The PDK used here is ASAP7 with modified .lib files: the timing, capacitance and power values were changed, while the .lef, .gds and wire RC files are unchanged. All results below are for the modified .lib, and differ from what the original PDK gives.

### src/rtl/instr_types_pkg.sv
// ============================================================================
// Module      : instr_types_pkg
// Description : Shared rename/dispatch types and map-history-buffer sizing.
// Revision    : 1.0
// ============================================================================
`default_nettype none

package instr_types_pkg;

  typedef logic [4:0] arch_reg_tag_t;
  typedef logic [5:0] phys_reg_tag_t;

  localparam int MHB_DEPTH = 16;
  typedef logic [3:0] mhb_index_t;

  // Pointer = {wrap bit, index}
  typedef logic [4:0] mhb_ptr_t;

  typedef struct packed {
    arch_reg_tag_t arch;
    phys_reg_tag_t old_phys;
    phys_reg_tag_t new_phys;
  } mhb_entry_t;

  typedef logic [0:0] mhb_state_t;
  localparam mhb_state_t MHB_IDLE    = 1'b0;
  localparam mhb_state_t MHB_RESTORE = 1'b1;

endpackage

`default_nettype wire

### src/rtl/map_history_buffer.sv
// ============================================================================
// Module      : map_history_buffer
// Description : 16-entry rename history FIFO; retires old mappings in order
//               and walks back youngest-first to undo a squash.
// Revision    : 1.0
// ============================================================================
`default_nettype none

module map_history_buffer
  import instr_types_pkg::*;
(
  input  logic          CLK,
  input  logic          nRST,
  input  logic          disp_valid,
  input  arch_reg_tag_t disp_arch_reg_tag,
  input  phys_reg_tag_t disp_old_phys_reg_tag,
  input  phys_reg_tag_t disp_new_phys_reg_tag,
  output logic          disp_ready,
  output mhb_index_t    disp_index,
  input  logic          commit_valid,
  output logic          free_valid,
  output phys_reg_tag_t free_phys_reg_tag,
  input  logic          squash_valid,
  input  mhb_index_t    squash_index,
  output logic          kill_map_valid,
  output arch_reg_tag_t kill_map_dest_arch_reg_tag,
  output phys_reg_tag_t kill_map_old_dest_phys_reg_tag,
  output phys_reg_tag_t kill_map_new_dest_phys_reg_tag,
  output logic          busy
);

  mhb_entry_t entries_q [MHB_DEPTH];

  mhb_ptr_t   head_q, head_d;
  mhb_ptr_t   tail_q, tail_d;
  mhb_index_t stop_q, stop_d;
  mhb_state_t state_q, state_d;

  logic       is_idle;
  logic       full, empty;
  mhb_index_t head_idx, tail_idx, tail_m1_idx;
  mhb_index_t sq_off, stop_off;
  mhb_ptr_t   occupancy;
  logic       sq_accept_idle, sq_accept_restore;
  logic       kill_last;
  logic       disp_fire;

  assign head_idx    = head_q[3:0];
  assign tail_idx    = tail_q[3:0];
  assign tail_m1_idx = tail_idx - 4'd1;
  assign full        = (head_idx == tail_idx) && (head_q[4] != tail_q[4]);
  assign empty       = (head_q == tail_q);

  // Window tests are done as offsets from head so they survive index wrap.
  assign sq_off    = squash_index - head_idx;
  assign stop_off  = stop_q - head_idx;
  assign occupancy = tail_q - head_q;

  assign sq_accept_idle    = is_idle && squash_valid &&
                             ({1'b0, sq_off} < occupancy) && (squash_index != tail_idx);
  assign sq_accept_restore = !is_idle && squash_valid && (sq_off < stop_off);
  assign kill_last         = (tail_m1_idx == stop_q);
  assign disp_fire         = disp_valid && disp_ready;

  // ---------------- FSM: state register ----------------
  always_ff @(posedge CLK or posedge nRST) begin
    if (nRST) state_q <= MHB_IDLE;
    else      state_q <= state_d;
  end

  // ---------------- FSM: next state ----------------
  always_comb begin
    state_d = state_q;
    case (state_q)
      MHB_IDLE:    if (sq_accept_idle) state_d = MHB_RESTORE;
      MHB_RESTORE: if (kill_last && !sq_accept_restore) state_d = MHB_IDLE;
      default:     state_d = MHB_IDLE;
    endcase
  end

  // ---------------- FSM: outputs ----------------
  always_comb begin
    is_idle        = (state_q == MHB_IDLE);
    busy           = (state_q == MHB_RESTORE);
    kill_map_valid = (state_q == MHB_RESTORE);
    disp_ready     = is_idle && !full && !squash_valid;
    free_valid     = commit_valid && !empty && (is_idle || (head_idx != stop_q));
  end

  assign disp_index                     = tail_idx;
  assign free_phys_reg_tag              = entries_q[head_idx].old_phys;
  assign kill_map_dest_arch_reg_tag     = entries_q[tail_m1_idx].arch;
  assign kill_map_old_dest_phys_reg_tag = entries_q[tail_m1_idx].old_phys;
  assign kill_map_new_dest_phys_reg_tag = entries_q[tail_m1_idx].new_phys;

  // ---------------- Pointer next-state ----------------
  always_comb begin
    head_d = head_q;
    tail_d = tail_q;
    stop_d = stop_q;
    if (free_valid) head_d = head_q + 5'd1;
    if (busy)           tail_d = tail_q - 5'd1;
    else if (disp_fire) tail_d = tail_q + 5'd1;
    if (sq_accept_idle || sq_accept_restore) stop_d = squash_index;
  end

  always_ff @(posedge CLK or posedge nRST) begin
    if (nRST) begin
      head_q <= '0;
      tail_q <= '0;
      stop_q <= '0;
    end else begin
      head_q <= head_d;
      tail_q <= tail_d;
      stop_q <= stop_d;
    end
  end

  // Storage carries no reset; stale entries are never read as valid.
  always_ff @(posedge CLK) begin
    if (disp_fire) begin
      entries_q[tail_idx] <= '{arch:     disp_arch_reg_tag,
                               old_phys: disp_old_phys_reg_tag,
                               new_phys: disp_new_phys_reg_tag};
    end
  end

endmodule

`default_nettype wire
### config.mk
export PLATFORM = asap7
export DESIGN_NAME = map_history_buffer
export DESIGN_NICKNAME = d
export VERILOG_FILES = /design/src/rtl/instr_types_pkg.sv /design/src/rtl/map_history_buffer.sv
export SDC_FILE = /design/constraint.sdc
export NUM_CORES = 1
export LEC_CHECK = 0
export BUFFER_PORTS_ARGS = -buffer_cell BUFx2_ASAP7_75t_R
export CORE_ASPECT_RATIO = 0.7
export CORE_MARGIN = 1.5
export CORE_UTILIZATION = 62
export CORNER = TC
export DETAILED_ROUTE_END_ITERATION = 10
export GPL_TIMING_DRIVEN = 0
export PLACE_DENSITY = 0.87
export SETUP_SLACK_MARGIN = 15.0
export SYNTH_ARGS = -nofsm -noshare
export SYNTH_HDL_FRONTEND = slang
export SYNTH_SLANG_ARGS = --single-unit
export TC_NLDM_LIB_FILES = /design/modified/asap7sc7p5t_AO_RVT_TT_nldm_211120.lib /design/modified/asap7sc7p5t_INVBUF_RVT_TT_nldm_220122.lib /design/modified/asap7sc7p5t_OA_RVT_TT_nldm_211120.lib /design/modified/asap7sc7p5t_SIMPLE_RVT_TT_nldm_211120.lib /design/modified/asap7sc7p5t_SEQ_RVT_TT_nldm_220123.lib
### constraint.sdc
# times in ps, capacitances in fF
create_clock -name CLK -period 1310 [get_ports CLK]
set_input_delay 131 -clock CLK [delete_from_list [all_inputs] [get_ports CLK]]
set_output_delay 131 -clock CLK [all_outputs]
set_load 2 [all_outputs]
### asap7_excerpts/config.mk
# Excerpt of asap7/config.mk
# The design's config.mk overrides what is set with ?=.
export DONT_USE_CELLS          = *x1p*_ASAP7* *xp*_ASAP7*
export DONT_USE_CELLS          += SDF* ICG*
export MIN_ROUTING_LAYER       ?= M2
export MIN_CLK_ROUTING_LAYER   ?= M4
export MAX_ROUTING_LAYER       ?= M7
### asap7_excerpts/tech.lef
# Excerpt of asap7/lef/asap7_tech_1x_201209.lef
LAYER M2
  TYPE ROUTING ;
  DIRECTION HORIZONTAL ;
  WIDTH 0.018 ;
  PITCH 0.045 0.036 ;
END M2
LAYER M3
  TYPE ROUTING ;
  DIRECTION VERTICAL ;
  PITCH 0.036 ;
  WIDTH 0.018 ;
END M3
LAYER M4
  TYPE ROUTING ;
  DIRECTION HORIZONTAL ;
  PITCH 0.048 ;
  WIDTH 0.024 ;
END M4
LAYER M5
  TYPE ROUTING ;
  DIRECTION VERTICAL ;
  PITCH 0.048 ;
  WIDTH 0.024 ;
END M5
LAYER M6
  TYPE ROUTING ;
  DIRECTION HORIZONTAL ;
  PITCH 0.064 ;
  WIDTH 0.032 ;
END M6
LAYER M7
  TYPE ROUTING ;
  DIRECTION VERTICAL ;
  PITCH 0.064 ;
  WIDTH 0.032 ;
  TYPE ROUTING ;
  DIRECTION VERTICAL ;
END M7
# Excerpt of asap7/lef/asap7sc7p5t_28_R_1x_220121a.lef
SITE asap7sc7p5t
  CLASS CORE ;
  SIZE 0.054 BY 0.270 ;
END asap7sc7p5t
### asap7_excerpts/setRC.tcl
# Excerpt of asap7/setRC.tcl
# Resistance in kohm and capacitance in fF, per um of wire. Final timing uses extracted values instead.
set_layer_rc -layer M2 -resistance 4.62311E-02 -capacitance 1.84542E-01
set_layer_rc -layer M3 -resistance 3.63251E-02 -capacitance 1.53955E-01
set_layer_rc -layer M4 -resistance 2.03083E-02 -capacitance 1.89434E-01
set_layer_rc -layer M5 -resistance 1.93005E-02 -capacitance 1.71593E-01
set_layer_rc -layer M6 -resistance 1.18619E-02 -capacitance 1.76146E-01
set_layer_rc -layer M7 -resistance 1.25311E-02 -capacitance 1.47030E-01
set_wire_rc -signal -resistance 3.23151E-02 -capacitance 1.73323E-01
set_wire_rc -clock -resistance 5.13971E-02 -capacitance 1.44549E-01
### asap7_excerpts/modified/cells.lib
/* modified .lib (not the original values) */
/* Excerpt of the modified library that the flow read. It holds, for a selection of cell families,
   the type with the most instances after synthesis (run 1). It also covers part of the worst setup
   path after synthesis (run 1). Delay tables are given for some arcs of that path, cut to the rows
   and columns near its slews and loads. Of an arc's conditions, only those that set its delay on
   the path are kept. The other tables are samples, cut to their first index points. Units and
   nominal conditions, the same in each file, are given once. Other cells, attributes and tables are
   omitted. */
/* /design/modified/asap7sc7p5t_AO_RVT_TT_nldm_211120.lib (modified) */
library (asap7sc7p5t_AO_RVT_TT_nldm_211120) {
  delay_model : table_lookup;
  capacitive_load_unit (1,ff);
  leakage_power_unit : "1pW";
  time_unit : "1ps";
  voltage_unit : "1V";
  input_threshold_pct_fall : 50;
  input_threshold_pct_rise : 50;
  nom_voltage : 0.7;
  output_threshold_pct_fall : 50;
  output_threshold_pct_rise : 50;
  slew_lower_threshold_pct_fall : 10;
  slew_lower_threshold_pct_rise : 10;
  slew_upper_threshold_pct_fall : 90;
  slew_upper_threshold_pct_rise : 90;
  lu_table_template (delay_template_7x7_x1) {
    variable_1 : input_net_transition;
    variable_2 : total_output_net_capacitance;
  }
  cell (AO21x1_ASAP7_75t_R) {
    area : 0.08748;
    leakage_power () {
      value : 175.933;
    }
    pin (Y) {
      direction : output;
      function : "(A1 * A2) + (B)";
    }
    pin (A1) {
      direction : input;
      capacitance : 0.817357;
    }
    pin (A2) {
      direction : input;
      capacitance : 0.837929;
    }
    pin (B) {
      direction : input;
      capacitance : 0.838983;
    }
  }
  cell (AO32x1_ASAP7_75t_R) {
    area : 0.11664;
    pin (Y) {
      direction : output;
      function : "(A1 * A2 * A3) + (B1 * B2)";
      timing () {
        related_pin : "A1";
        timing_sense : positive_unate;
        timing_type : combinational;
        when : "(A2 * A3 * B1 * !B2)";
        cell_rise (delay_template_7x7_x1) {
          index_1 ("5, 10");
          index_2 ("0.72, 1.44, 2.88");
          values ( \
            "24.5835, 28.6607, 35.8043", \
            "26.0202, 30.1571, 37.298" \
          );
        }
      }
    }
    pin (A1) {
      direction : input;
      capacitance : 0.738527;
    }
    pin (A2) {
      direction : input;
      capacitance : 0.612802;
    }
    pin (A3) {
      direction : input;
      capacitance : 0.684031;
    }
    pin (B1) {
      direction : input;
      capacitance : 0.651285;
    }
    pin (B2) {
      direction : input;
      capacitance : 0.589666;
    }
  }
}
/* /design/modified/asap7sc7p5t_INVBUF_RVT_TT_nldm_220122.lib (modified) */
library (asap7sc7p5t_INVBUF_RVT_TT_nldm_211120) {
  lu_table_template (delay_template_7x7_x1) {
    variable_1 : input_net_transition;
    variable_2 : total_output_net_capacitance;
  }
  cell (BUFx2_ASAP7_75t_R) {
    area : 0.0729;
    leakage_power () {
      value : 332.879;
    }
    pin (Y) {
      direction : output;
      function : "A";
      timing () {
        related_pin : "A";
        timing_sense : positive_unate;
        timing_type : combinational;
        cell_fall (delay_template_7x7_x1) {
          index_1 ("10, 20, 40, 80");
          index_2 ("5.76, 11.52");
          values ( \
            "24.2149, 32.4418", \
            "27.2132, 35.5268", \
            "32.8998, 41.1599", \
            "40.8857, 49.2349" \
          );
        }
      }
    }
    pin (A) {
      direction : input;
      capacitance : 0.55565;
    }
  }
  cell (INVx1_ASAP7_75t_R) {
    area : 0.04374;
    leakage_power () {
      value : 101.806;
    }
    pin (Y) {
      direction : output;
      function : "!A";
      timing () {
        related_pin : "A";
        timing_sense : negative_unate;
        timing_type : combinational;
        cell_fall (delay_template_7x7_x1) {
          index_1 ("40, 80, 160");
          index_2 ("1.44, 2.88");
          values ( \
            "11.7629, 16.2249", \
            "15.6538, 21.9098", \
            "20.6177, 29.2812" \
          );
        }
      }
    }
    pin (A) {
      direction : input;
      capacitance : 0.936091;
    }
  }
}
/* /design/modified/asap7sc7p5t_OA_RVT_TT_nldm_211120.lib (modified) */
library (asap7sc7p5t_OA_RVT_TT_nldm_211120) {
  lu_table_template (delay_template_7x7_x1) {
    variable_1 : input_net_transition;
    variable_2 : total_output_net_capacitance;
  }
  power_lut_template (power_template_7x7_x1) {
    variable_1 : input_transition_time;
    variable_2 : total_output_net_capacitance;
  }
  cell (OA21x2_ASAP7_75t_R) {
    area : 0.10206;
    leakage_power () {
      value : 252.507;
    }
    pin (Y) {
      direction : output;
      function : "(A1 * B) + (A2 * B)";
      timing () {
        related_pin : "B";
        timing_sense : positive_unate;
        timing_type : combinational;
        when : "(A1 * !A2)";
        cell_rise (delay_template_7x7_x1) {
          index_1 ("20, 40, 80");
          index_2 ("1.44, 2.88");
          values ( \
            "25.2324, 28.9025", \
            "29.2952, 33.0099", \
            "35.3927, 39.2085" \
          );
        }
      }
      internal_power () {
        related_pin : "B";
        when : "(!A1 * A2)";
        rise_power (power_template_7x7_x1) {
          index_1 ("5, 10");
          index_2 ("1.44, 2.88, 5.76");
          values ( \
            "0.267746, 0.280685, 0.293812", \
            "0.262038, 0.274587, 0.288049" \
          );
        }
      }
    }
    pin (A1) {
      direction : input;
      capacitance : 0.671168;
    }
    pin (A2) {
      direction : input;
      capacitance : 0.707718;
    }
    pin (B) {
      direction : input;
      capacitance : 0.692911;
    }
  }
}
/* /design/modified/asap7sc7p5t_SIMPLE_RVT_TT_nldm_211120.lib (modified) */
library (asap7sc7p5t_SIMPLE_RVT_TT_nldm_211120) {
  lu_table_template (delay_template_7x7_x1) {
    variable_1 : input_net_transition;
    variable_2 : total_output_net_capacitance;
  }
  power_lut_template (power_template_7x7_x1) {
    variable_1 : input_transition_time;
    variable_2 : total_output_net_capacitance;
  }
  cell (AND2x2_ASAP7_75t_R) {
    area : 0.08748;
    leakage_power () {
      value : 398.431;
    }
    pin (Y) {
      direction : output;
      function : "(A * B)";
      timing () {
        related_pin : "A";
        timing_sense : positive_unate;
        timing_type : combinational;
        cell_rise (delay_template_7x7_x1) {
          index_1 ("5, 10");
          index_2 ("1.44, 2.88, 5.76");
          values ( \
            "17.8557, 21.1482, 26.8688", \
            "18.9687, 22.2513, 27.9939" \
          );
        }
      }
    }
    pin (A) {
      direction : input;
      capacitance : 0.749155;
    }
    pin (B) {
      direction : input;
      capacitance : 0.815799;
    }
  }
  cell (FAx1_ASAP7_75t_R) {
    area : 0.20412;
    leakage_power () {
      value : 280.089;
    }
    pin (CON) {
      direction : output;
      function : "(!A * !B) + (!A * !CI) + (!B * !CI)";
    }
    pin (SN) {
      direction : output;
      function : "(A * B * !CI) + (A * !B * CI) + (!A * B * CI) + (!A * !B * !CI)";
      timing () {
        related_pin : "CI";
        timing_sense : positive_unate;
        timing_type : combinational;
        when : "(!A * B)";
        cell_fall (delay_template_7x7_x1) {
          index_1 ("10, 20");
          index_2 ("2.88, 5.76");
          values ( \
            "90.064, 151.548", \
            "93.764, 155.086" \
          );
        }
      }
    }
    pin (A) {
      direction : input;
      capacitance : 2.19235;
    }
    pin (B) {
      direction : input;
      capacitance : 2.39605;
    }
    pin (CI) {
      direction : input;
      capacitance : 1.79335;
    }
  }
  cell (NAND2x1_ASAP7_75t_R) {
    area : 0.08748;
    leakage_power () {
      value : 131.379;
    }
    pin (Y) {
      direction : output;
      function : "(!A) + (!B)";
      timing () {
        related_pin : "A";
        timing_sense : negative_unate;
        timing_type : combinational;
        cell_rise (delay_template_7x7_x1) {
          index_1 ("80, 160");
          index_2 ("0.72, 1.44");
          values ( \
            "28.3155, 33.8021", \
            "39.2202, 46.7082" \
          );
        }
      }
      internal_power () {
        related_pin : "B";
        rise_power (power_template_7x7_x1) {
          index_1 ("5, 10, 20");
          index_2 ("0.72, 1.44, 2.88");
          values ( \
            "0.364523, 0.379023, 0.390767", \
            "0.350182, 0.361543, 0.374684", \
            "0.335995, 0.34464, 0.357734" \
          );
        }
      }
    }
    pin (A) {
      direction : input;
      capacitance : 1.21793;
    }
    pin (B) {
      direction : input;
      capacitance : 1.21811;
    }
  }
  cell (NOR2x1_ASAP7_75t_R) {
    area : 0.08748;
    leakage_power () {
      value : 121.453;
    }
    pin (Y) {
      direction : output;
      function : "(!A * !B)";
      timing () {
        related_pin : "A";
        timing_sense : negative_unate;
        timing_type : combinational;
        cell_rise (delay_template_7x7_x1) {
          index_1 ("5, 10, 20");
          index_2 ("0.72, 1.44");
          values ( \
            "6.64724, 8.65669", \
            "7.72415, 9.74946", \
            "9.43397, 11.6876" \
          );
        }
      }
    }
    pin (A) {
      direction : input;
      capacitance : 1.08147;
    }
    pin (B) {
      direction : input;
      capacitance : 1.09855;
    }
  }
  cell (OR2x2_ASAP7_75t_R) {
    area : 0.08748;
    pin (Y) {
      direction : output;
      function : "(A) + (B)";
      timing () {
        related_pin : "A";
        timing_sense : positive_unate;
        timing_type : combinational;
        cell_fall (delay_template_7x7_x1) {
          index_1 ("20, 40, 80");
          index_2 ("1.44, 2.88");
          values ( \
            "32.996, 37.1409", \
            "38.6194, 42.7994", \
            "46.8604, 51.2874" \
          );
        }
      }
    }
    pin (A) {
      direction : input;
      capacitance : 0.643531;
    }
    pin (B) {
      direction : input;
      capacitance : 0.66137;
    }
  }
  cell (OR3x1_ASAP7_75t_R) {
    area : 0.08748;
    leakage_power () {
      value : 280.554;
    }
    pin (Y) {
      direction : output;
      function : "(A) + (B) + (C)";
    }
    pin (A) {
      direction : input;
      capacitance : 0.751216;
    }
    pin (B) {
      direction : input;
      capacitance : 0.702389;
    }
    pin (C) {
      direction : input;
      capacitance : 0.702752;
    }
  }
  cell (TIEHIx1_ASAP7_75t_R) {
    area : 0.04374;
    leakage_power () {
      value : 1.80628;
    }
    pin (H) {
      direction : output;
      function : "1";
    }
  }
  cell (XNOR2x2_ASAP7_75t_R) {
    area : 0.16038;
    leakage_power () {
      value : 662.304;
    }
    pin (Y) {
      direction : output;
      function : "(A * B) + (!A * !B)";
      timing () {
        related_pin : "A";
        timing_sense : positive_unate;
        timing_type : combinational;
        when : "B";
        cell_rise (delay_template_7x7_x1) {
          index_1 ("5, 10, 20");
          index_2 ("1.44, 2.88");
          values ( \
            "23.9082, 27.943", \
            "25.1688, 29.2031", \
            "27.6232, 31.6442" \
          );
        }
      }
    }
    pin (A) {
      direction : input;
      capacitance : 1.11855;
    }
    pin (B) {
      direction : input;
      capacitance : 1.0814;
    }
  }
}
/* /design/modified/asap7sc7p5t_SEQ_RVT_TT_nldm_220123.lib (modified) */
library (asap7sc7p5t_SEQ_RVT_TT_nldm_220123) {
  lu_table_template (delay_template_7x7) {
    variable_1 : input_net_transition;
    variable_2 : total_output_net_capacitance;
  }
  power_lut_template (passive_power_template_7x1) {
    variable_1 : input_transition_time;
  }
  cell (DFFASRHQNx1_ASAP7_75t_R) {
    area : 0.37908;
    pin (QN) {
      direction : output;
      function : "IQN";
      timing () {
        related_pin : "CLK";
        timing_sense : non_unate;
        timing_type : rising_edge;
        cell_fall (delay_template_7x7) {
          index_1 ("5, 10");
          index_2 ("0.72, 1.44");
          values ( \
            "59.1174, 65.6903", \
            "61.0514, 67.6394" \
          );
        }
      }
    }
    pin (CLK) {
      direction : input;
      capacitance : 0.675833;
    }
    pin (D) {
      direction : input;
      capacitance : 0.820051;
    }
    pin (RESETN) {
      direction : input;
      capacitance : 1.08009;
    }
    pin (SETN) {
      direction : input;
      capacitance : 1.576;
    }
    ff (IQN,IQNN) {
      clear : "!SETN";
      clocked_on : "CLK";
      next_state : "!D";
      preset : "!RESETN";
    }
  }
  cell (DFFHQNx1_ASAP7_75t_R) {
    area : 0.2916;
    leakage_power () {
      value : 514.611;
    }
    pin (QN) {
      direction : output;
      function : "IQN";
    }
    pin (CLK) {
      direction : input;
      capacitance : 0.693115;
      internal_power () {
        when : "(!D * !QN)";
        fall_power (passive_power_template_7x1) {
          index_1 ("5, 10");
          values ( \
            "1.02717, 1.02102" \
          );
        }
      }
    }
    pin (D) {
      direction : input;
      capacitance : 0.81588;
    }
    ff (IQN,IQNN) {
      clocked_on : "CLK";
      next_state : "!D";
    }
  }
}
(results with the modified .lib)
## Cells and area after synthesis (run 1), for the excerpt's cell types

Instances and area:

| library cell | count | area (um^2) |
|---|---|---|
| NAND2x1 | 406 | 35.517 |
| OA21x2 | 315 | 32.149 |
| DFFHQNx1 | 272 | 79.315 |
| BUFx2 | 139 | 10.133 |
| INVx1 | 131 | 5.730 |
| AO21x1 | 58 | 5.074 |
| OR3x1 | 57 | 4.986 |
| AND2x2 | 31 | 2.712 |
| XNOR2x2 | 26 | 4.170 |
| OR2x2 | 21 | 1.837 |
| NOR2x1 | 19 | 1.662 |
| AO32x1 | 17 | 1.983 |
| DFFASRHQNx1 | 15 | 5.686 |
| FAx1 | 7 | 1.429 |
| TIEHIx1 | 1 | 0.044 |
| other types (23) | 235 | 27.789 |
| all cells | 1750 | 220.216 |

## Cell delays on the worst setup path before layout (run 1)

No wires, ideal clock.

- Path type: reg-to-reg
- Clock arrival at the launching flip-flop: 0.0 ps

Arcs:

| library cell | timing arc | transitions | input transition (ps) | fanout | load capacitance (fF) | cell delay (ps) | output arrival (ps) |
|---|---|---|---|---|---|---|---|
| DFFASRHQNx1 | CLK to QN | rise to fall | 0.0 | 1 | 1.04 | 60.1 | 60.1 |
| BUFx4f | A to Y | fall to fall | 27.3 | 9 | 7.32 | 25.2 | 85.4 |
| BUFx2 | A to Y | fall to fall | 14.6 | 10 | 10.50 | 32.4 | 117.8 |
| BUFx2 | A to Y | fall to fall | 33.3 | 10 | 6.70 | 32.3 | 150.1 |
| OR2x2 | A to Y | fall to fall | 23.0 | 1 | 1.79 | 34.9 | 185.0 |
| FAx1 | CI to CON | fall to rise | 15.1 | 1 | 0.94 | 26.6 | 211.6 |
| INVx1 | A to Y | rise to fall | 55.7 | 1 | 1.79 | 14.6 | 226.2 |
| FAx1 | CI to SN | fall to fall | 16.3 | 3 | 3.40 | 103.5 | 329.7 |
| NAND2x1 | A to Y | fall to rise | 87.1 | 2 | 1.28 | 33.7 | 363.4 |
| OA21x2 | B to Y | rise to rise | 34.9 | 1 | 0.73 | 26.4 | 389.8 |
| AO32x1 | A1 to Y | rise to rise | 9.7 | 1 | 0.63 | 25.4 | 415.2 |
| OA211x2 | A2 to Y | rise to rise | 14.9 | 1 | 0.60 | 26.0 | 441.3 |
| OA222x2 | B2 to Y | rise to rise | 10.7 | 1 | 0.56 | 32.7 | 474.0 |
| BUFx2 | A to Y | rise to rise | 11.8 | 9 | 9.22 | 30.5 | 504.4 |
| AO21x1 | A2 to Y | rise to rise | 37.2 | 1 | 0.82 | 27.7 | 532.1 |

- Arrival: 532.1 ps
- Required time: 1284.4 ps
- Path slack: 752.3 ps

(results with the modified .lib)
==> impl_metrics.yaml, run 1 <==
status:
  status: "completed"
floorplanning:
  die_y_um: 18.77
  die_w_um: 25.53
  dieArea_um2: 479.0
  core_um2: 345.7
  rows: 57
  io_pins: 57
  start_util_pct: 63.70
placed_design:
  hpwlAfterDp_mm: 4.140
  dpl-instance-area_um2: 228.2
  gp_congestion: 0.6246
  portBuffers: 56
  dp_slack_ps: 686.3
detailed_routing:
  drc_errors: 0
  m3WireLength_mm: 2.326
  ant_nets: 0
  drt-m2-wl_mm: 1.964
  wire_per_inst_um: 2.787
  via_per_inst: 8.308
  drt_pass1_iterations: 4
  drt_wl_total_mm: 5.473
  wl_m4_mm: 1.092
  first_iter_violations: 402
  routed-via-count: 16320
clock_tree:
  cts-root-buf: "BUFx8"
  htree_levels: 1
  cts_made_buffers: 18
  clk_path_buf_depth: 3
  cts.repair.resized: 0
  hold_buffers: 0
  postCtsSetupRepairBufs: 0
  clk_latency_ps: 76
  clk_pin_slew_worst_paths_ps: 20
  cts_tree: "done"
  clock_sinks: 287
sta:
  min_period_over_period_pct: 48.74
  hold_viol: 0
  setup_viol: 0
  fin_ws_ps: 671.6
  slew_headroom_pct: 54.07
  skew_ps: 8.541
  tightest_slew_ps: 147.0
  holdWs_ps: 69.63
  period_minus_slack_ps: 638.4
  tns_ps: 0
  rsz0062_at_grt: "false"
  clock.fmax_mhz: 1566
  slew_viol_final: 0
power_and_ir_drop:
  p_leak_nw: 425.4
  p_comb_share_pct: 49.8
  finalPower_mw: 2.420
  p_clk_share_pct: 10.4
  ir_drop_mv: 2.329
  p_sw_share_pct: 30.11
  power_density_nw_per_um2: 10270
  p_seq_share_pct: 39.8
  internal-power_mw: 1.691
  switching_power_mw: 0.7287
global_routing:
  track_usage_pct: 13.52
  overflow: 0
  grt_pass1_vias: 14290
  grt_pass1_wl_mm: 8.125
  grt_max_degree: 23
synth:
  yosys.area_share.simple_pct: 22.46
  synthFlopType: "DFFHQNx1"
  synth_comb_area_leader: "compound AO/OA/AOI/OAI gates"
  synth_compound_area_share_pct: 27.47
  ys_ff_latch: 287
  synth.area.top_cells: "DFFHQNx1 36%, NAND2x1 16%, OA21x2 15%"
  async_flop_share_pct: 5.226
  synth_top_area_share_pct: 36.02
  syn_area_um2: 220.2
  ys_types: 38
  synth_fa_ha_area_share_pct: 0.7680
  synthCells: 1750
  synth_top_cell_by_area: "DFFHQNx1"
  synth.avg_cell_area_um2: 0.1258
  synth_xor_area_share_pct: 2.357
  synth_seq_area_share_pct: 38.60
  ys.warnings.count: 1
run:
  maxCapViolCount: 0
finish:
  final_cell_mix: "406 x NAND2x1, 315 x OA21x2, 272 x DFFHQNx1, 195 x BUFx2, 131 x INVx1"
  final_common_cell: "NAND2x1"
  fin_nets: 1873
  fin_area_um2: 235.7
  diodes: 0
  num-fill-cells: 1721
  drive_above_1_share_pct: 43.68
  area_delta_synth_final_pct: 7.018
setup_path:
  cp.arrival_ps: 689
  crit_start: "head_q[0]$_DFFE_PP0P_"
  crit_fanout: 10
  cp-end-kind: "flip-flop"
  r2r-start: "head_q[0]$_DFFE_PP0P_"
  worstSetupPathType: "reg -> reg"
  crit_path_start_kind: "flip-flop"
  cp.required_ps: 1360
min_path:
  hold_class: "in -> async"
==> stage by stage <==
stage	util [%]	cells
final	68.17	1964
after floorplan	-	1764
after detailed placement	66.02	1934
after global placement	66.02	1934
after CTS	68.17	1964
after global routing	68.17	1964
==> state kept, by name (all words and copies together) (netlist names) <==
register	flops
busy	1
tail_q	5
entries_q	272
head_q	5
stop_q	4
==> worst max-delay path: stages (launching register included) <==
cell and delay, ps:
DFFASRHQNx1 68, BUFx4f 26, BUFx2 37, BUFx2 39
OR2x2 39, FAx1 28, INVx1 15, FAx1 118
NAND2x1 45, OA21x2 29, AO32x1 31, OA211x2 29
OA222x2 33, BUFx2 33, AO21x1 32
==> worst paths after layout <==
path,end,slack [ps],cells after the start
setup / recovery,stop_q[0]$_DFFE_PP0P_,672,14
hold / removal,tail_q[2]$_DFFE_PP0P_,70,2
setup reg to reg,stop_q[0]$_DFFE_PP0P_,672,14
hold reg to reg,entries_q[5][16]$_DFFE_PP_,74,2
max in group asynchronous,stop_q[2]$_DFFE_PP0P_,1200,2
min in group CLK,entries_q[5][16]$_DFFE_PP_,74,2
==> power by group through the flow <==
stage	clock, mW	sequential, mW	combinational [mW]
finish	0.253	0.963	1.20
global route	0.259	0.968	1.23
CTS	0.252	0.964	1.19
detailed placement	0	0.980	1.19
global placement	0	0.979	1.18
floorplan	0	0.968	1.04
==> routing by layer <==
metal  GRT usage [%]  vias to the layer above  part of all wire [%]
M7                 0                        -                     0
M6                 0                        0                  0.24
M5             1.165                        9                   1.4
M4             6.648                      111                    20
M3             24.24                     1463                    42
M2             34.30                     8775                    36
M1                 -                     5958                     -
==> cells in the mapped netlist, types with 13 or more instances <==
cell and number:
BUFx2 139, DFFASRHQNx1 15, OR2x2 21, OA211x2 123
DFFHQNx1 272, NAND2x1 406, NOR2x1 19, INVx1 131
AO32x1 17, OA21x2 315, AO21x1 58, OR3x1 57
XNOR2x2 26, AND3x1 13, AND2x2 31, BUFx3 23
OA22x2 33
==> layout make-up <==
type                       instances  area (µm²)  area share [%]
multi-input combinational       1165       116.8           49.57
sequential                       287       85.00           36.07
buffer                           165       12.55           5.327
clock buffer                      27       6.940           2.945
inverter                         132       5.788           2.456
timing repair buffer              56       4.082           1.732
tap                              114       3.324           1.411
tie                               15      0.6561          0.2784
clock inverter                     3      0.4957          0.2103
==> cell families after synthesis <==
family	after synthesis
AO/OA/AOI/OAI	563
AND/OR/NAND/NOR	561
buffers and inverters	297
flip-flops	287
XOR/XNOR	32
adder cells (fa/ha/maj)	9
other	1
Power figures use the tool's default switching activity.
==> run 2, diff against run 1 <==
Settings changed: CORE_UTILIZATION 62 to 56, PLACE_DENSITY 0.87 to 0.83.
Clock period 1310 ps to 530 ps, I/O delays scaled along.
(results with the modified .lib)
==> impl_metrics.yaml, run 2 (same netlist as run 1, synthesis figures left out) <==
floorplanning:
  core_um2: 389.5
  die_y_um: 19.59
  rows: 61
  dieArea_um2: 523.1
  io_pins: 57
  start_util_pct: 56.53
  die_w_um: 26.70
setup_path:
  cp.arrival_ps: 457
  r2r-end: "stop_q[0]$_DFFE_PP0P_"
  crit_fanout: 10
  worstSetupPathType: "reg -> out"
  r2r-start: "head_q[0]$_DFFE_PP0P_"
  cp.required_ps: 477
  regToRegSetupSlack_ps: 22
  cp-end-kind: "primary output"
  reg2reg_depth: 15
  crit_path_start_kind: "flip-flop"
min_path:
  holdCritStartpoint: "squash_index[2]"
  min_to: "stop_q[2]$_DFFE_PP0P_"
  min_path_cells: 2
  hold_class: "in -> reg"
clock_tree:
  cts-root-buf: "BUFx8"
  clk_pin_slew_worst_paths_ps: 17
  clock_sinks: 287
  htree_levels: 1
  clk_path_buf_depth: 3
  cts_tree: "done"
  clk_latency_ps: 77
  cts_made_buffers: 18
status:
  status: "completed"
finish:
  reg_top3: "entries_q x272, head_q x5, tail_q x5"
  final_common_cell: "NAND2x1"
  largest_register_ffs: 272
  area_delta_synth_final_pct: 8.309
  largest_register: "entries_q"
  diodes: 0
  fin_nets: 1896
  fin_area_um2: 238.5
  final_cell_mix: "405 x NAND2x1, 315 x OA21x2, 272 x DFFHQNx1, 186 x BUFx2, 130 x INVx1"
  drive_above_1_share_pct: 44.50
global_routing:
  grt_pass1_wl_mm: 8.223
  overflow: 0
  grt_pass1_vias: 14130
  grt_max_degree: 22
  track_usage_pct: 12.53
sta:
  rsz0062_at_grt: "true"
  slew_viol_final: 0
  tightest_slew_ps: 129.0
  min_period_over_period_pct: 96.25
  setup_viol: 0
  fin_ws_ps: 19.86
  tns_ps: 0
  skew_ps: 8.526
  hold_viol: 0
  slew_headroom_pct: 59.69
  clock.fmax_mhz: 1960
  period_minus_slack_ps: 510.1
detailed_routing:
  ant_nets: 0
  drt_pass1_iterations: 4
  first_iter_violations: 426
  drt_wl_total_mm: 5.622
  routed-via-count: 16590
  via_per_inst: 8.314
  wire_per_inst_um: 2.817
  drc_errors: 0
power_and_ir_drop:
  finalPower_mw: 6.082
  p_seq_share_pct: 39.0
  p_clk_share_pct: 10.3
  power_density_nw_per_um2: 25500
  p_leak_nw: 434.7
  p_sw_share_pct: 30.00
  ir_drop_mv: 6.518
  switching_power_mw: 1.825
  internal-power_mw: 4.257
  p_comb_share_pct: 50.7
placed_design:
  hpwlAfterDp_mm: 4.173
  dpl-instance-area_um2: 228.9
  dp_slack_ps: -43.70
  portBuffers: 56
  gp_congestion: 0.6370
run:
  maxCapViolCount: 0
-- run 2: cell types whose count changed in the layout (fill, tap and decap cells not counted), sizes merged --
| cell | before | now |
|---|---|---|
| BUF | 248 | 271 |
| INV | 134 | 136 |
| CKINVDC | 1 | 0 |
-- run 2: repair_timing --
action | in CTS | in global routing
pin swaps | 3 | 1
endpoints found under the hold margin | 16 | 0
hold buffers | 2 | 0
setup buffers | 12 | 9
gates resized for setup | 2 | 10
endpoints found under the setup margin | 18 | 15
-- run 2: final cells by class --
| cell class | count | area (µm²) |
|---|---|---|
| buffer | 165 | 13.27 |
| clock buffer | 27 | 6.969 |
| clock inverter | 4 | 0.3062 |
| fill | 1908 | 151.0 |
| inverter | 132 | 5.803 |
| multi-input combinational | 1165 | 116.9 |
| sequential | 287 | 85.00 |
| tap | 122 | 3.558 |
| tie | 15 | 0.6561 |
| timing repair buffer | 79 | 6.065 |
-- run 2: worst max path at each step --
stage | depth (start not counted) | end | from | slack [ps]
after floorplan | 15 | stop_q[2]$_DFFE_PP0P_ | head_q[0]$_DFFE_PP0P_ | 17
after global placement | 14 | stop_q[2]$_DFFE_PP0P_ | tail_q[1]$_DFFE_PP0P_ | -39
after detailed placement | 14 | stop_q[2]$_DFFE_PP0P_ | tail_q[1]$_DFFE_PP0P_ | -44
after CTS | 15 | stop_q[2]$_DFFE_PP0P_ | tail_q[1]$_DFFE_PP0P_ | 16
after global routing | 10 | kill_map_new_dest_phys_reg_tag[4] | tail_q[1]$_DFFE_PP0P_ | 9
final | 10 | kill_map_new_dest_phys_reg_tag[4] | tail_q[1]$_DFFE_PP0P_ | 20
-- run 2: through the flow --
step / hold WS, ps / util (%) / std cells
3_5_place_dp: 73.52 / 58.76 / 1942
5_1_grt: 0.5879 / 61.23 / 1996
4_1_cts: 0.0006523 / 60.95 / 1987
6_report: 4.192 / 61.23 / 1996
2_1_floorplan: 56.84 / - / 1764
3_3_place_gp: 73.26 / 58.76 / 1942
-- run 2: critical path, stage by stage, from the launching register on --
cell	delay [ps]
DFFASRHQNx1	73
BUFx6f	22
BUFx2	32
BUFx2	41
BUFx2	49
NAND2x1	16
OA211x2	37
OR3x1	46
AOI21x1	21
NOR2x1	13
BUFx2	19
-- run 2: power by group through the flow --
stage                     Clock, mW  Sequential, mW  Combinational (mW)
after CTS                     0.624            2.38                3.02
after floorplan                   0            2.39                2.60
after global routing          0.642            2.39                3.15
final                         0.625            2.37                3.08
after global placement            0            2.42                2.94
after detailed placement          0            2.42                2.96
-- run 2: metal layers --
layer / wire length (µm) / global-route usage, % / share of wire (%)
M4: 1054 / 5.739 / 19
M2: 2120 / 32.85 / 38
M3: 2337 / 21.79 / 42
M5: 97 / 1.453 / 1.7
M7: 1 / 0 / 0.018
M6: 10 / 0 / 0.18
==> run 3, diff against run 2 <==
Settings changed: BUFFER_PORTS_ARGS -buffer_cell BUFx2_ASAP7_75t_R to -buffer_cell BUFx4_ASAP7_75t_R.
(results with the modified .lib)
==> impl_metrics.yaml, run 3 (same netlist as run 1, synthesis figures left out) <==
setup_path:
  max_stage_delay_ps: 70
  worstSetupPathType: "reg -> reg"
  cp.arrival_ps: 567
  cp-end-kind: "flip-flop"
  cp.required_ps: 580
  crit_path_start_kind: "flip-flop"
  crit_fanout: 10
  crit_chain: "BUFx3 > BUFx2 > NAND2x1 > FAx1 > INVx1 > FAx1 > BUFx3 > OA22x2 > OA211x2 > OA21x2 > OA222x2 > BUFx6f > NAND2x1 > OA21x2"
  slowest_stage: "DFFASRHQNx1"
  regToRegSetupSlack_ps: 14
finish:
  final_cell_mix: "405 x NAND2x1, 315 x OA21x2, 272 x DFFHQNx1, 130 x INVx1, 128 x BUFx2"
  drive_above_1_share_pct: 44.50
  diodes: 0
  fin_cells: 1996
  largest_register_ffs: 272
  area_delta_synth_final_pct: 8.845
  final_common_cell: "NAND2x1"
  num-fill-cells: 1959
  largest_register: "entries_q"
  fin_nets: 1897
  reg_top3: "entries_q x272, head_q x5, tail_q x5"
detailed_routing:
  via_per_inst: 8.280
  ant_nets: 0
  drc_errors: 0
  routed-via-count: 16530
  first_iter_violations: 416
  drt-m2-wl_mm: 2.123
  m3WireLength_mm: 2.306
  wire_per_inst_um: 2.792
  drt_pass1_iterations: 4
  drt_wl_total_mm: 5.573
  wl_m4_mm: 1.040
clock_tree:
  cts_made_buffers: 17
  clk_path_buf_depth: 3
  clk_latency_ps: 76
  clk_pin_slew_worst_paths_ps: 18
  cts-root-buf: "BUFx8"
  cts_tree: "done"
  clock_sinks: 287
  htree_levels: 1
global_routing:
  track_usage_pct: 12.34
  overflow: 0
  grt_pass1_vias: 14110
  grt_pass1_wl_mm: 8.156
  grt_max_degree: 24
power_and_ir_drop:
  power_density_nw_per_um2: 25480
  p_leak_nw: 440.6
  ir_drop_mv: 6.750
sta:
  clock.fmax_mhz: 1938
  period_minus_slack_ps: 516.0
  setup_viol: 0
  skew_ps: 8.769
  holdWs_ps: 5.265
  rsz0062_at_grt: "true"
  hold_viol: 0
  slew_headroom_pct: 59.91
  tightest_slew_ps: 128.3
  slew_viol_final: 0
  min_period_over_period_pct: 97.37
min_path:
  hold_class: "in -> reg"
placed_design:
  hpwlAfterDp_mm: 4.169
  gp_congestion: 0.6368
  portBuffers: 56
  dp.cells: 1942
status:
  status: "completed"
floorplanning:
  core_um2: 389.5
  die_w_um: 26.70
  die_y_um: 19.59
  rows: 61
  dieArea_um2: 523.1
  io_pins: 57
  start_util_pct: 56.53
run:
  maxCapViolCount: 0
==> run 3: cell types whose count changed in the layout (fill, tap and decap cells not counted), sizes merged <==
cell / delta
BUF: -2
INV: +2
==> run 3: per-layer routing <==
layer / vias to the layer above / GRT usage, % / share of wire, %
M3: 1371 / 21.14 / 41
M1: 6009 / - / -
M6: 0 / 0.1753 / 0.054
M5: 10 / 1.491 / 1.8
M4: 111 / 5.731 / 19
M7: - / 0.01075 / 0
M2: 9025 / 32.46 / 38
==> run 3: what timing repair did <==
action                     in CTS  in global routing
hold buffers                    0                  1
hold endpoints to repair        0                  4
setup endpoints to repair      19                 18
resized for setup               4                 10
pin swaps                       3                  4
gates cloned                    0                  1
setup buffers                   8                 15
==> run 3: path summary, 6_finish.rpt <==
check,depth (start not counted),from,to
worst max-delay path,14,tail_q[0]$_DFFE_PP0P_,stop_q[2]$_DFFE_PP0P_
worst min-delay path,2,squash_index[3],stop_q[3]$_DFFE_PP0P_
worst max register to register,14,tail_q[0]$_DFFE_PP0P_,stop_q[2]$_DFFE_PP0P_
worst min register to register,2,entries_q[11][4]$_DFFE_PP_,entries_q[11][4]$_DFFE_PP_
max in group asynchronous,3,nRST,head_q[1]$_DFFE_PP0P_
min in group asynchronous,3,nRST,tail_q[4]$_DFFE_PP0P_
==> run 3: per-stage QoR <==
step	util (%)	setup WS (ps)	TNS, ps	instance area (µm²)	power [mW]
CTS	61.08	15.26	0	237.9	6.031
finish	61.53	13.96	0	239.7	6.108
global route	61.53	9.898	0	239.7	6.210
floorplan	-	17.04	0	221.3	4.988
detailed placement	59.18	-45.51	-196.1	230.5	5.444
global placement	59.18	-38.67	-165.5	230.5	5.417
==> run 3: area by class of cell <==
cell class                 instances  area, µm²  share of cell area, %
buffer                           165      13.30                  5.547
clock buffer                      23      6.182                  2.579
clock inverter                     6     0.4374                 0.1825
inverter                         132      5.803                  2.421
multi-input combinational       1165      116.9                  48.77
sequential                       287      85.00                  35.46
tap                              122      3.558                  1.484
tie                               15     0.6561                 0.2737
timing repair buffer              81      7.873                  3.285
==> run 3: where the power goes <==
group | internal [mW] | switching (mW)
logic | 1.90 | 1.24
registers | 2.08 | 0.291
clock network | 0.299 | 0.292
total | 4.28 | 1.82
==> run 3: critical path, delay by kind of cell (launching register included) <==
kind / cells / cell delay, ps
buffers and inverters: 5 / 126
adder cells (fa/ha/maj): 2 / 105
flip-flops: 1 / 70
AO/OA/AOI/OAI: 5 / 145
AND/OR/NAND/NOR: 2 / 36
